<file path="src/rtl/dma_desc_queue.sv">
// ---------------------------------------------------------------------------
// dma_desc_queue
//
// Descriptor FIFO and launch sequencer in front of the DMA controller. The
// host pushes transfer descriptors. Each one is popped in order and checked
// for shape. Good descriptors are copied into the DMA config registers and
// launched with a single-cycle dma_start. The block then waits for dma_done.
// Every descriptor, good or bad, produces exactly one completion record.
//
// Parameters
//   DEPTH           FIFO entries. Must be a power of two and at least 2.
//   TIMEOUT_CYCLES  RUN-state watchdog limit. It is only used when the
//                   DMA_DESC_TIMEOUT_EN macro is defined.
//
// Build option
//   DMA_DESC_TIMEOUT_EN  When defined, a RUN that lasts TIMEOUT_CYCLES cycles
//                        without dma_done completes with status 2'b10. When
//                        undefined, RUN waits for dma_done indefinitely and
//                        there is no counter logic.
//
// Ports
//   clock, reset            clock; asynchronous active-high reset
//   desc_valid/desc_ready   descriptor push handshake
//   desc_*                  descriptor fields (addresses, size, 2D shape, tag)
//   flush                   drop every queued descriptor that has not been
//                           launched; the active job is left running
//   dma_start               1-cycle launch pulse to the DMA
//   dma_busy, dma_done      DMA status; dma_done is a pulse
//   dma_*                   registered DMA config, stable from launch through
//                           completion
//   active                  sequencer is not idle
//   queue_count             number of queued descriptors
//   cmpl_valid/tag/status   1-cycle completion record
//                           status: 00 ok, 01 bad descriptor, 10 timeout
//   dbg_state               sequencer state, for debug and checkers
//
// Handshake: a descriptor transfers on a rising clock edge where desc_valid
// and desc_ready are both high. desc_valid does not depend on desc_ready.
// desc_ready is low while flush is high or while the queue is full.
// ---------------------------------------------------------------------------
module dma_desc_queue #(
  parameter int DEPTH          = 4,
  parameter int TIMEOUT_CYCLES = 4096
) (
  input  logic                       clock,
  input  logic                       reset,
  // descriptor push
  input  logic                       desc_valid,
  output logic                       desc_ready,
  input  logic [31:0]                desc_src_addr,
  input  logic [31:0]                desc_dst_addr,
  input  logic [15:0]                desc_transfer_size,
  input  logic                       desc_mode_2d,
  input  logic [15:0]                desc_row_count,
  input  logic [15:0]                desc_col_count,
  input  logic [15:0]                desc_src_stride,
  input  logic [15:0]                desc_dst_stride,
  input  logic [7:0]                 desc_tag,
  input  logic                       flush,
  // DMA controller side
  output logic                       dma_start,
  input  logic                       dma_busy,
  input  logic                       dma_done,
  output logic [31:0]                dma_src_base_addr,
  output logic [31:0]                dma_dst_base_addr,
  output logic [15:0]                dma_transfer_size,
  output logic [15:0]                dma_row_count,
  output logic [15:0]                dma_col_count,
  output logic [15:0]                dma_src_row_stride,
  output logic [15:0]                dma_dst_row_stride,
  output logic                       dma_mode_2d,
  // status and completion
  output logic                       active,
  output logic [$clog2(DEPTH+1)-1:0] queue_count,
  output logic                       cmpl_valid,
  output logic [7:0]                 cmpl_tag,
  output logic [1:0]                 cmpl_status,
  output logic [1:0]                 dbg_state
);

  localparam int PTR_W = $clog2(DEPTH);
  localparam int CNT_W = $clog2(DEPTH + 1);

  localparam logic [1:0] ST_IDLE     = 2'd0;
  localparam logic [1:0] ST_LAUNCH   = 2'd1;
  localparam logic [1:0] ST_RUN      = 2'd2;
  localparam logic [1:0] ST_COMPLETE = 2'd3;

  localparam logic [1:0] STATUS_OK  = 2'b00;
  localparam logic [1:0] STATUS_BAD = 2'b01;

  // Bad parameter values are caught at elaboration time rather than
  // producing a queue with the wrong wrap behaviour.
  if (DEPTH < 2 || (DEPTH & (DEPTH - 1)) != 0 || TIMEOUT_CYCLES < 1) begin : g_param_check
    $error("dma_desc_queue: DEPTH must be a power of two >= 2 and TIMEOUT_CYCLES >= 1");
  end

  typedef struct packed {
    logic [31:0] src;
    logic [31:0] dst;
    logic [15:0] size;
    logic        mode_2d;
    logic [15:0] rows;
    logic [15:0] cols;
    logic [15:0] src_stride;
    logic [15:0] dst_stride;
    logic [7:0]  tag;
  } desc_t;

  // A linear transfer must be a non-zero whole number of 8-byte beats.
  // A 2D transfer must have at least one row and one beat per row.
  function automatic logic desc_is_bad(input desc_t d);
    if (d.mode_2d) begin
      return (d.rows == 16'd0) || (d.cols == 16'd0);
    end
    return (d.size == 16'd0) || (d.size[2:0] != 3'd0);
  endfunction

  // -------------------------------------------------------------------------
  // Descriptor FIFO
  // -------------------------------------------------------------------------
  desc_t            mem_q [DEPTH];
  desc_t            desc_in;
  desc_t            head;
  logic [PTR_W-1:0] wr_ptr_q, wr_ptr_d;
  logic [PTR_W-1:0] rd_ptr_q, rd_ptr_d;
  logic [CNT_W-1:0] count_q, count_d;
  logic             push;
  logic             pop;

  always_comb begin
    desc_in            = '0;
    desc_in.src        = desc_src_addr;
    desc_in.dst        = desc_dst_addr;
    desc_in.size       = desc_transfer_size;
    desc_in.mode_2d    = desc_mode_2d;
    desc_in.rows       = desc_row_count;
    desc_in.cols       = desc_col_count;
    desc_in.src_stride = desc_src_stride;
    desc_in.dst_stride = desc_dst_stride;
    desc_in.tag        = desc_tag;
  end

  assign desc_ready = !flush && (count_q < CNT_W'(DEPTH));
  assign push       = desc_valid && desc_ready;
  assign head       = mem_q[rd_ptr_q];

  // Pointers are exactly log2(DEPTH) bits wide, so an increment wraps modulo
  // DEPTH. Flush cannot coincide with a push or a pop, because desc_ready and
  // the pop condition both require flush to be low.
  always_comb begin
    wr_ptr_d = wr_ptr_q;
    rd_ptr_d = rd_ptr_q;
    count_d  = count_q;
    if (flush) begin
      wr_ptr_d = '0;
      rd_ptr_d = '0;
      count_d  = '0;
    end else begin
      if (push) begin
        wr_ptr_d = wr_ptr_q + PTR_W'(1);
      end
      if (pop) begin
        rd_ptr_d = rd_ptr_q + PTR_W'(1);
      end
      case ({push, pop})
        2'b10:   count_d = count_q + CNT_W'(1);
        2'b01:   count_d = count_q - CNT_W'(1);
        default: count_d = count_q;
      endcase
    end
  end

  // The storage has no reset. An entry is only read after it has been
  // written, because count_q gates every pop.
  always_ff @(posedge clock) begin
    if (push) begin
      mem_q[wr_ptr_q] <= desc_in;
    end
  end

  always_ff @(posedge clock or posedge reset) begin
    if (reset) begin
      wr_ptr_q <= '0;
      rd_ptr_q <= '0;
      count_q  <= '0;
    end else begin
      wr_ptr_q <= wr_ptr_d;
      rd_ptr_q <= rd_ptr_d;
      count_q  <= count_d;
    end
  end

  // -------------------------------------------------------------------------
  // Launch sequencer
  // -------------------------------------------------------------------------
  logic [1:0] state_q, state_d;
  desc_t      cfg_q, cfg_d;
  logic [1:0] status_q, status_d;

`ifdef DMA_DESC_TIMEOUT_EN
  localparam int               TMO_W          = $clog2(TIMEOUT_CYCLES + 1);
  localparam logic [TMO_W-1:0] TMO_LAST       = TMO_W'(TIMEOUT_CYCLES - 1);
  localparam logic [1:0]       STATUS_TIMEOUT = 2'b10;

  logic [TMO_W-1:0] tmo_cnt_q, tmo_cnt_d;

  // LAUNCH always precedes RUN, so the counter is zero in the first RUN
  // cycle. It then counts the RUN cycles that have already elapsed.
  assign tmo_cnt_d = (state_q == ST_RUN) ? tmo_cnt_q + TMO_W'(1) : '0;

  always_ff @(posedge clock or posedge reset) begin
    if (reset) begin
      tmo_cnt_q <= '0;
    end else begin
      tmo_cnt_q <= tmo_cnt_d;
    end
  end
`endif

  always_comb begin
    state_d  = state_q;
    cfg_d    = cfg_q;
    status_d = status_q;
    pop      = 1'b0;
    case (state_q)
      ST_IDLE: begin
        // Waiting for !dma_busy also covers a DMA that is still draining a
        // job that timed out.
        if ((count_q != '0) && !dma_busy && !flush) begin
          pop   = 1'b1;
          cfg_d = head;
          if (desc_is_bad(head)) begin
            state_d  = ST_COMPLETE;
            status_d = STATUS_BAD;
          end else begin
            state_d  = ST_LAUNCH;
            status_d = STATUS_OK;
          end
        end
      end
      ST_LAUNCH: begin
        state_d = ST_RUN;
      end
      ST_RUN: begin
        if (dma_done) begin
          state_d  = ST_COMPLETE;
          status_d = STATUS_OK;
        end
`ifdef DMA_DESC_TIMEOUT_EN
        else if (tmo_cnt_q == TMO_LAST) begin
          state_d  = ST_COMPLETE;
          status_d = STATUS_TIMEOUT;
        end
`endif
      end
      ST_COMPLETE: begin
        state_d = ST_IDLE;
      end
      default: begin
        state_d = ST_IDLE;
      end
    endcase
  end

  always_ff @(posedge clock or posedge reset) begin
    if (reset) begin
      state_q  <= ST_IDLE;
      cfg_q    <= '0;
      status_q <= STATUS_OK;
    end else begin
      state_q  <= state_d;
      cfg_q    <= cfg_d;
      status_q <= status_d;
    end
  end

  // -------------------------------------------------------------------------
  // Outputs
  // -------------------------------------------------------------------------
  // Strobes are decoded directly from the state register. Each one is
  // therefore high for exactly the single cycle spent in its state.
  assign dma_start  = (state_q == ST_LAUNCH);
  assign cmpl_valid = (state_q == ST_COMPLETE);
  assign active     = (state_q != ST_IDLE);
  assign dbg_state  = state_q;

  assign dma_src_base_addr  = cfg_q.src;
  assign dma_dst_base_addr  = cfg_q.dst;
  assign dma_transfer_size  = cfg_q.size;
  assign dma_row_count      = cfg_q.rows;
  assign dma_col_count      = cfg_q.cols;
  assign dma_src_row_stride = cfg_q.src_stride;
  assign dma_dst_row_stride = cfg_q.dst_stride;
  assign dma_mode_2d        = cfg_q.mode_2d;

  assign queue_count = count_q;
  assign cmpl_tag    = cfg_q.tag;
  assign cmpl_status = status_q;

endmodule

</file>
<file path="config.mk">
export PLATFORM = asap7
export DESIGN_NAME = dma_desc_queue
export DESIGN_NICKNAME = d
export VERILOG_FILES = /design/src/rtl/dma_desc_queue.sv
export SDC_FILE = /design/constraint.sdc
export NUM_CORES = 1
export LEC_CHECK = 0
export ABC_AREA = 1
export BUFFER_PORTS_ARGS = -buffer_cell BUFx4_ASAP7_75t_R
export CAP_MARGIN = 0
export CORE_MARGIN = 1
export CORE_UTILIZATION = 45
export CORNER = TC
export CTS_CLUSTER_DIAMETER = 40
export CTS_CLUSTER_SIZE = 8
export DETAILED_ROUTE_END_ITERATION = 8
export HOLD_SLACK_MARGIN = 12.0
export PLACE_DENSITY_LB_ADDON = 0.08
export SYNTH_ARGS = -nofsm -noshare
export SYNTH_HDL_FRONTEND = slang
export SYNTH_SLANG_ARGS = --single-unit
</file>
<file path="constraint.sdc">
# times in ps, capacitances in fF
create_clock -name clock -period 730 [get_ports clock]
set_input_delay 36.5 -clock clock [delete_from_list [all_inputs] [get_ports clock]]
set_output_delay 36.5 -clock clock [all_outputs]
set_load 1 [all_outputs]
</file>
==> results of run 1 <==
[Yosys cell counts (17+ instances only)]
library cell	n
AND2x2	116
AO21x1	1083
BUFx2	174
BUFx3	69
DFFASRHQNx1	163
DFFHQNx1	612
INVx1	166
NAND2x1	17
NOR2x1	946
OA21x2	109
OAI21x1	97
OAI22x1	24
[metal layers]
metal	GRT usage (%)	vias up	share of wire, %
M1	-	14030	-
M2	25.43	18850	42
M3	21.76	1370	48
M4	2.249	334	7.0
M5	2.447	0	2.9
M6	0	0	0
M7	0	-	0
[kinds of logic after synthesis]
logic type      after synthesis  share of synthesized area, %
compound gates             1323                         24.84
simple gates               1102                         19.79
flops                       775                         48.97
buf+inv                     442                         6.309
other cells                   2                       0.01783
xor+xnor                      1                       0.03269
fa+ha+maj                     1                       0.04161
[final cells by class]
| class | count | area, um2 |
|---|---|---|
| fill | 5901 | 458.8 |
| inverter | 171 | 7.873 |
| clock inverter | 1 | 0.1458 |
| sequential | 775 | 240.2 |
| tap | 303 | 8.835 |
| tie | 164 | 7.173 |
| timing repair buffer | 1140 | 94.84 |
| multi-input combinational | 2427 | 219.3 |
| clock buffer | 174 | 38.88 |
[registers in the layout, summed over array words and instances (netlist names)]
name and flops:
dma_dst_row_stride 16, dbg_state 2, dma_dst_base_addr 32, cmpl_tag 8, queue_count 3, dma_mode_2d 1
dma_src_row_stride 16, dma_col_count 16, dma_src_base_addr 32, cmpl_status 1, rd_ptr_q 2, dma_row_count 16
mem_q 612, wr_ptr_q 2, dma_transfer_size 16
[critical path, cell delays in order (launching register included)]
cell	delay, ps
DFFASRHQNx1	144
INVx11	64
BUFx24	63
OR2x2	54
AOI21x1	21
NOR2x1	19
NAND2x1	16
NOR2x1	14
NAND2x1	18
AOI21x1	19
OAI21x1	21
NAND2x2	10
BUFx2	19
[power groups by stage]
| stage | logic [W] | registers [W] | clock network, W |
|---|---|---|---|
| 2_1_floorplan | 0.00165 | 0.00273 | 0 |
| 6_report | 0.00220 | 0.00274 | 0.00163 |
| 4_1_cts | 0.00220 | 0.00274 | 0.00164 |
| 3_3_place_gp | 0.00199 | 0.00277 | 0 |
| 3_5_place_dp | 0.00200 | 0.00277 | 0 |
| 5_1_grt | 0.00232 | 0.00278 | 0.00169 |
[final timing paths]
check | from | to | depth (start not counted)
min in group asynchronous | reset | dma_dst_row_stride[3] | 6
worst min-delay path | desc_tag[7] | mem_q[0][7] | 5
worst max-delay path | rd_ptr_q[0] | dbg_state[1] | 12
worst min register to register | cmpl_tag[0] | cmpl_tag[0] | 2
max in group asynchronous | reset | wr_ptr_q[0] | 6
worst max register to register | rd_ptr_q[0] | dbg_state[1] | 12
[metrics by stage]
step                      cell area (um2)  hold slack [ps]  setup WS (ps)  power (W)
after floorplan                     497.7            44.63          250.0   0.004381
after global placement              521.0            69.82          212.4   0.004768
after detailed placement            521.0            69.76          214.0   0.004770
after CTS                           616.9            12.16          207.7   0.006586
after global routing                617.3            15.08          117.8   0.006785
final                               617.3            19.44          150.5   0.006567
[repair_timing]
| action | 4_1_cts | 5_1_grt |
|---|---|---|
| hold buffers | 779 | 0 |
| setup buffers | 0 | 0 |
| hold endpoints to repair | 676 | 0 |
==> metrics.txt, run 1 <==
I/O Pins=323; Layout area overhead=25.83%; Internal Power=0.004697 W; combinational share of power=33.5%; CP Capture Type=flip-flop; violation count after the first detailed-route iteration=680; core area=1076 um2; Hold WC Path Type=input pin to flip-flop; Post-synth ARST share=21.03%; Seq pwr share=41.8%; Final #Nets=4945; vias in the first global route=32510; Primary FF master, synth=DFFHQNx1; crit start category=flip-flop; Skew-Pair Late Insertion Delay=110 ps; commonest cells after routing, fill and taps aside=AO21x1, NOR2x1, BUFx2; first-pass GRT wire length=16980 um; DRC Markers=0; Synth Instances=3646; antenna viol nets, final=0; Synth top area share=36.38%; M4 routed WL=760 um; fmax=1726 MHz; clock sinks=775; htree depth=3; largest net degree at the start of global routing=150; DIE AREA=1226 um2; Sw Ratio=28.47%; mean area per synthesized cell=0.1346 um2; fin crit share=79.39%; M2 wire length=4577 um; P_leak=520.0 nW; Worst VDD drop=3.641 mV; status=complete, but fails checks; fin util=57.36%; DR vias/cell=6.710; CTS root buffer=BUFx8; synthesized flop and latch total=775; worst reg2reg setup slack=150 ps; RSZ-0062 raised after global routing=no; dpl cells=4200; Clk pwr share=24.8%; CP Max Fanout=78; PwrDens=10640 nW/um2; # diodes=0; Die H=35.02 um; Slew Limit Fails=7; Final Hold Viols=0; Crit Path Class=flip-flop to flip-flop; Global Route Usage Sum=10.61%; CTS max path bufs=3; port bufs=321; Worst Path Required=827 ps; Initial Util=45.59%; M3 routed WL=5265 um; CTS tree=done; Yosys cell types=33; Seq/Total Area, Yosys=48.97%; Synth area leaders=DFFHQNx1, AO21x1, NOR2x1; failing checks=slew limit; Slew @ Worst Pin=321.7 ps; Mapped Area=490.6 um2; Ys Warns=1; DR WL/cell=2.118 um; Final TNS setup=0 ps; clk slew on worst S/H paths=11 ps; share of cells above drive strength 1=32.07%; Psw=0.001869 W; clock skew=14.03 ps; GPL Wtd Cong=0.5354; GRT overflow=0; row cnt=121; Max-slew headroom=-0.5449%; minimum clock period=579.5 ps; CTS Buf Count=106; area leader, netlist=DFFHQNx1; Die Width=35.02 um; commonest non-fill, non-tap cell in the layout=AO21x1; fin cells=5155; CP arrival=676 ps; DR pass1 iterations=4; routed via count=34590; Final Routed Wirelength=10920 um; # setup viols final=0; DP Wirelength=6104 um; max-cap viol count=0
Power figures use the tool's default switching activity.
==> inputs of run 2 (changes only) <==
==> constraint.sdc (replaced) <==
# times in ps, capacitances in fF
create_clock -name clock -period 506 [get_ports clock]
set_input_delay 25.3 -clock clock [delete_from_list [all_inputs] [get_ports clock]]
set_output_delay 25.3 -clock clock [all_outputs]
set_load 1 [all_outputs]
==> metrics.txt, run 2 (synthesis gave the netlist of run 1 again) <==
share of cells above drive strength 1=33.44%; port bufs=321; M2 wire length=4740 um; status=complete, but fails checks; vias in the first global route=33230; GRT overflow=0; CP arrival=579 ps; cells on worst reg2reg path=11; Crit Path Class=flip-flop to flip-flop; Die H=35.02 um; clock sinks=775; crit start category=flip-flop; commonest cells after routing, fill and taps aside=AO21x1, NOR2x1, BUFx2; Worst VDD drop=5.935 mV; crit path from=rd_ptr_q[0]; Hold Slack=19.96 ps; routed via count=35170; Final Routed Wirelength=11110 um; # setup viols final=0; PwrDens=15160 nW/um2; CTS root buffer=BUFx8; Skew-Pair Late Insertion Delay=109 ps; DP Wirelength=6435 um; Max-slew headroom=-0.7442%; DR pass1 iterations=4; row cnt=121; htree depth=3; # diodes=0; Largest register FFs=612; CTS tree=done; CP Capture Type=flip-flop; Global Route Usage Sum=10.78%; Post-CTS Setup Bufs=0; Worst Path Required=602 ps; P_leak=531.0 nW; Initial Util=45.59%; M3 routed WL=5223 um; fin crit share=95.45%; first-pass GRT wire length=17280 um; min-delay src=desc_col_count[12]; RSZ-0062 raised after global routing=no; Layout area overhead=27.43%; max-cap viol count=0; Slew @ Worst Pin=322.4 ps; DR WL/cell=2.113 um; core area=1076 um2; clock skew=12.20 ps; CTS max path bufs=3; crit path to=dbg_state[1]; Slew Limit Fails=8; Hold WC Path Type=input pin to flip-flop; Die Width=35.02 um; largest reg by FF count=mem_q; failing checks=slew limit; CP Max Fanout=163; I/O Pins=323; violation count after the first detailed-route iteration=664; Final #Nets=5043; Final Hold Viols=0; DR vias/cell=6.692; worst reg2reg setup slack=23 ps; minimum clock period=483.0 ps; M4 routed WL=781 um; fmax=2070 MHz; antenna viol nets, final=0; start of the worst register-to-register path=rd_ptr_q[0]; DIE AREA=1226 um2; Final TNS setup=0 ps; Critical R2R Capture=dbg_state[1]; GPL Wtd Cong=0.5456; largest net degree at the start of global routing=164; Fill cells=5844; DRC Markers=0; CTS Buf Count=106; commonest non-fill, non-tap cell in the layout=AO21x1; clk slew on worst S/H paths=11 ps
==> run 2: how the worst min path moves through the flow <==
stage | endpoint | cells after the start
after floorplan | rd_ptr_q[0] | 2
after global placement | mem_q[1][109] | 2
after detailed placement | mem_q[1][60] | 2
after CTS | mem_q[0][52] | 6
after global routing | mem_q[0][52] | 6
final | mem_q[0][52] | 6
==> run 2: cell type report <==
class	instances	area [um2]	share of cell area, %
timing repair buffer	1238	103.0	16.47
sequential	775	240.2	38.43
clock buffer	175	38.46	6.152
clock inverter	2	0.2916	0.04664
multi-input combinational	2427	219.3	35.08
tap	303	8.835	1.413
tie	164	7.173	1.147
inverter	171	7.873	1.259
==> run 2: per-layer routing <==
layer	track usage (%)	vias up	part of all wire, %
M7	0	-	0
M6	0	0	0
M5	2.667	0	3.2
M4	2.255	328	7.0
M3	21.55	1433	47
M2	26.33	19170	43
M1	-	14230	-
==> run 2: timing repair <==
action	in CTS	in global routing
hold buffers	853	0
hold endpoints to repair	673	0
gates resized for setup	0	0
==> run 2: power breakdown <==
group          internal [W]  switching, W
sequential          0.00337      0.000595
clock               0.00153      0.000797
combinational       0.00187       0.00132
==> run 2: worst max-delay path: stages, from the launching register on <==
cell and delay (ps):
DFFASRHQNx1 94, BUFx10 70, OA21x2 66, AOI21x1 18, NOR2x1 17, NAND2x1 16
NOR2x1 14, NAND2x1 19, AOI21x1 21, OAI21x1 21, NAND2x2 10, BUFx2 19
==> run 2: stage by stage <==
step                instance area, um2  worst slack [ps]  power, W  instances  utilization, %
floorplan                        497.7             37.23  0.006320       3808               -
global route                     625.2             41.61  0.009799       5255           58.10
global placement                 524.3             85.20  0.006887       4225           48.72
CTS                              625.2             67.50  0.009507       5255           58.10
finish                           625.2             23.00  0.009479       5255           58.10
detailed placement               524.3             89.63  0.006893       4225           48.72
==> inputs of run 3 (changes only) <==
==> constraint.sdc (replaced) <==
# times in ps, capacitances in fF
create_clock -name clock -period 440 [get_ports clock]
set_input_delay 22 -clock clock [delete_from_list [all_inputs] [get_ports clock]]
set_output_delay 22 -clock clock [all_outputs]
set_load 1 [all_outputs]
==> metrics.txt, run 3 (synthesis gave the netlist of run 1 again) <==
status=complete, no violations; commonest non-fill, non-tap cell in the layout=AO21x1; CP Capture Type=flip-flop; fin crit share=94.92%; Post-CTS Hold Buffers=883; M3 usage=21.57%; fmax=2394 MHz; clk slew on worst S/H paths=11 ps; I/O Pins=323; GRT overflow=0; Hold WC Path Type=input pin to flip-flop; setup ws final=22.35 ps; antenna viol nets, final=0; Layout area overhead=28.57%; Crit Path Class=flip-flop to flip-flop; P_leak=540.0 nW; share of cells above drive strength 1=34.28%; Slew Limit Fails=0; DIE AREA=1226 um2; DR pass1 iterations=4; global routing M4 resource utilization=2.308%; Skew-Pair Late Insertion Delay=109 ps; clock skew=12.54 ps; CTS root buffer=BUFx8; # setup viols final=0; Largest register FFs=612; max-cap viol count=0; DP Wirelength=6474 um; Hold Slack=20.90 ps; Worst VDD drop=6.594 mV; Slew @ Worst Pin=291.9 ps; CP Cell Sequence=BUFx10 > BUFx3 > AO21x1 > OA21x2 > NOR2x1 > AO21x1; routed via count=35440; # diodes=0; Initial Util=45.59%; Global Route Usage Sum=10.73%; CP Max Fanout=120; worst reg2reg setup slack=22 ps; CTS tree=done; Fill cells=5695; commonest cells after routing, fill and taps aside=AO21x1, BUFx2, NOR2x1; CP arrival=499 ps; core area=1076 um2; port bufs=321; CTS Buf Count=106; CTS max path bufs=3; htree depth=3; Max-slew headroom=8.785%; Final Hold Viols=0; busiest grt layer=M2; M2 Use GR=26.30%; slowest CP cell=DFFASRHQNx1; Die H=35.02 um; PwrDens=17240 nW/um2; register area=240.2 um2; vias in the first global route=33470; crit start category=flip-flop; fin cells=5318; DR vias/cell=6.663; violation count after the first detailed-route iteration=749; DRC Markers=0; highest cell delay on the worst timing path=94 ps; clock sinks=775; RSZ-0062 raised after global routing=no; first-pass GRT wire length=17270 um; Multi-input gate area=219.3 um2; Final Routed Wirelength=11030 um; Tot Pwr=0.01087 W; Final #Nets=5112; Post-CTS Setup Bufs=0; row cnt=121; GPL Wtd Cong=0.5431; largest reg by FF count=mem_q; Final TNS setup=0 ps; Worst Path Required=522 ps; DR WL/cell=2.074 um; minimum clock period=417.7 ps; Die Width=35.02 um; cell mode on critical path=AO21x1; dpl cells=4235; pre-CTS setup slack=61.99 ps; largest net degree at the start of global routing=141
-- run 3: through the flow --
step / utilization (%) / area, um2
floorplan: - / 497.7
global placement: 48.91 / 526.3
detailed placement: 48.91 / 526.3
CTS: 58.42 / 628.7
global route: 58.62 / 630.8
finish: 58.62 / 630.8
-- run 3: final cells by class --
cell class / instances / area share, %
clock buffers: 168 / 5.938
clock inverters: 3 / 0.06934
inverters: 171 / 1.250
multi-input cells: 2427 / 34.77
flip-flops and latches: 775 / 38.09
well taps: 303 / 1.401
tie cells: 164 / 1.137
repair buffers: 1307 / 17.35
-- run 3: path summary, 6_finish.rpt --
check | cells past startpoint | start | to
max in group asynchronous | 7 | reset | dma_src_row_stride[13]
worst min-delay path | 6 | desc_transfer_size[12] | mem_q[2][85]
worst max-delay path | 6 | rd_ptr_q[0] | dma_dst_row_stride[5]
min in group asynchronous | 7 | reset | dma_dst_row_stride[3]
worst min register to register | 2 | dma_dst_row_stride[2] | dma_dst_row_stride[2]
worst max register to register | 6 | rd_ptr_q[0] | dma_dst_row_stride[5]
-- run 3: routing by layer --
layer  vias to the layer above  part of all wire, %  routed length [um]
M2                       19240                   43                4733
M6                           0                    0                   0
M5                           0                  3.1                 342
M7                           -                    0                   0
M4                         341                  6.7                 743
M3                        1491                   47                5212
M1                       14360                    -                   -
-- run 3: critical path, delay by kind of cell (launching register included) --
family	cells	cell delay, ps
AOI/OAI and AO/OA	3	82
buffers and inverters	2	153
DFF	1	94
and+or+nand+nor	1	10
-- run 3: where the power goes --
| group | total [W] | leakage [nW] | switching, W | internal, W |
|---|---|---|---|---|
| logic | 0.00368 | 316 | 0.00152 | 0.00216 |
| registers | 0.00456 | 167 | 0.000681 | 0.00388 |
| clock network | 0.00264 | 57.1 | 0.000916 | 0.00172 |
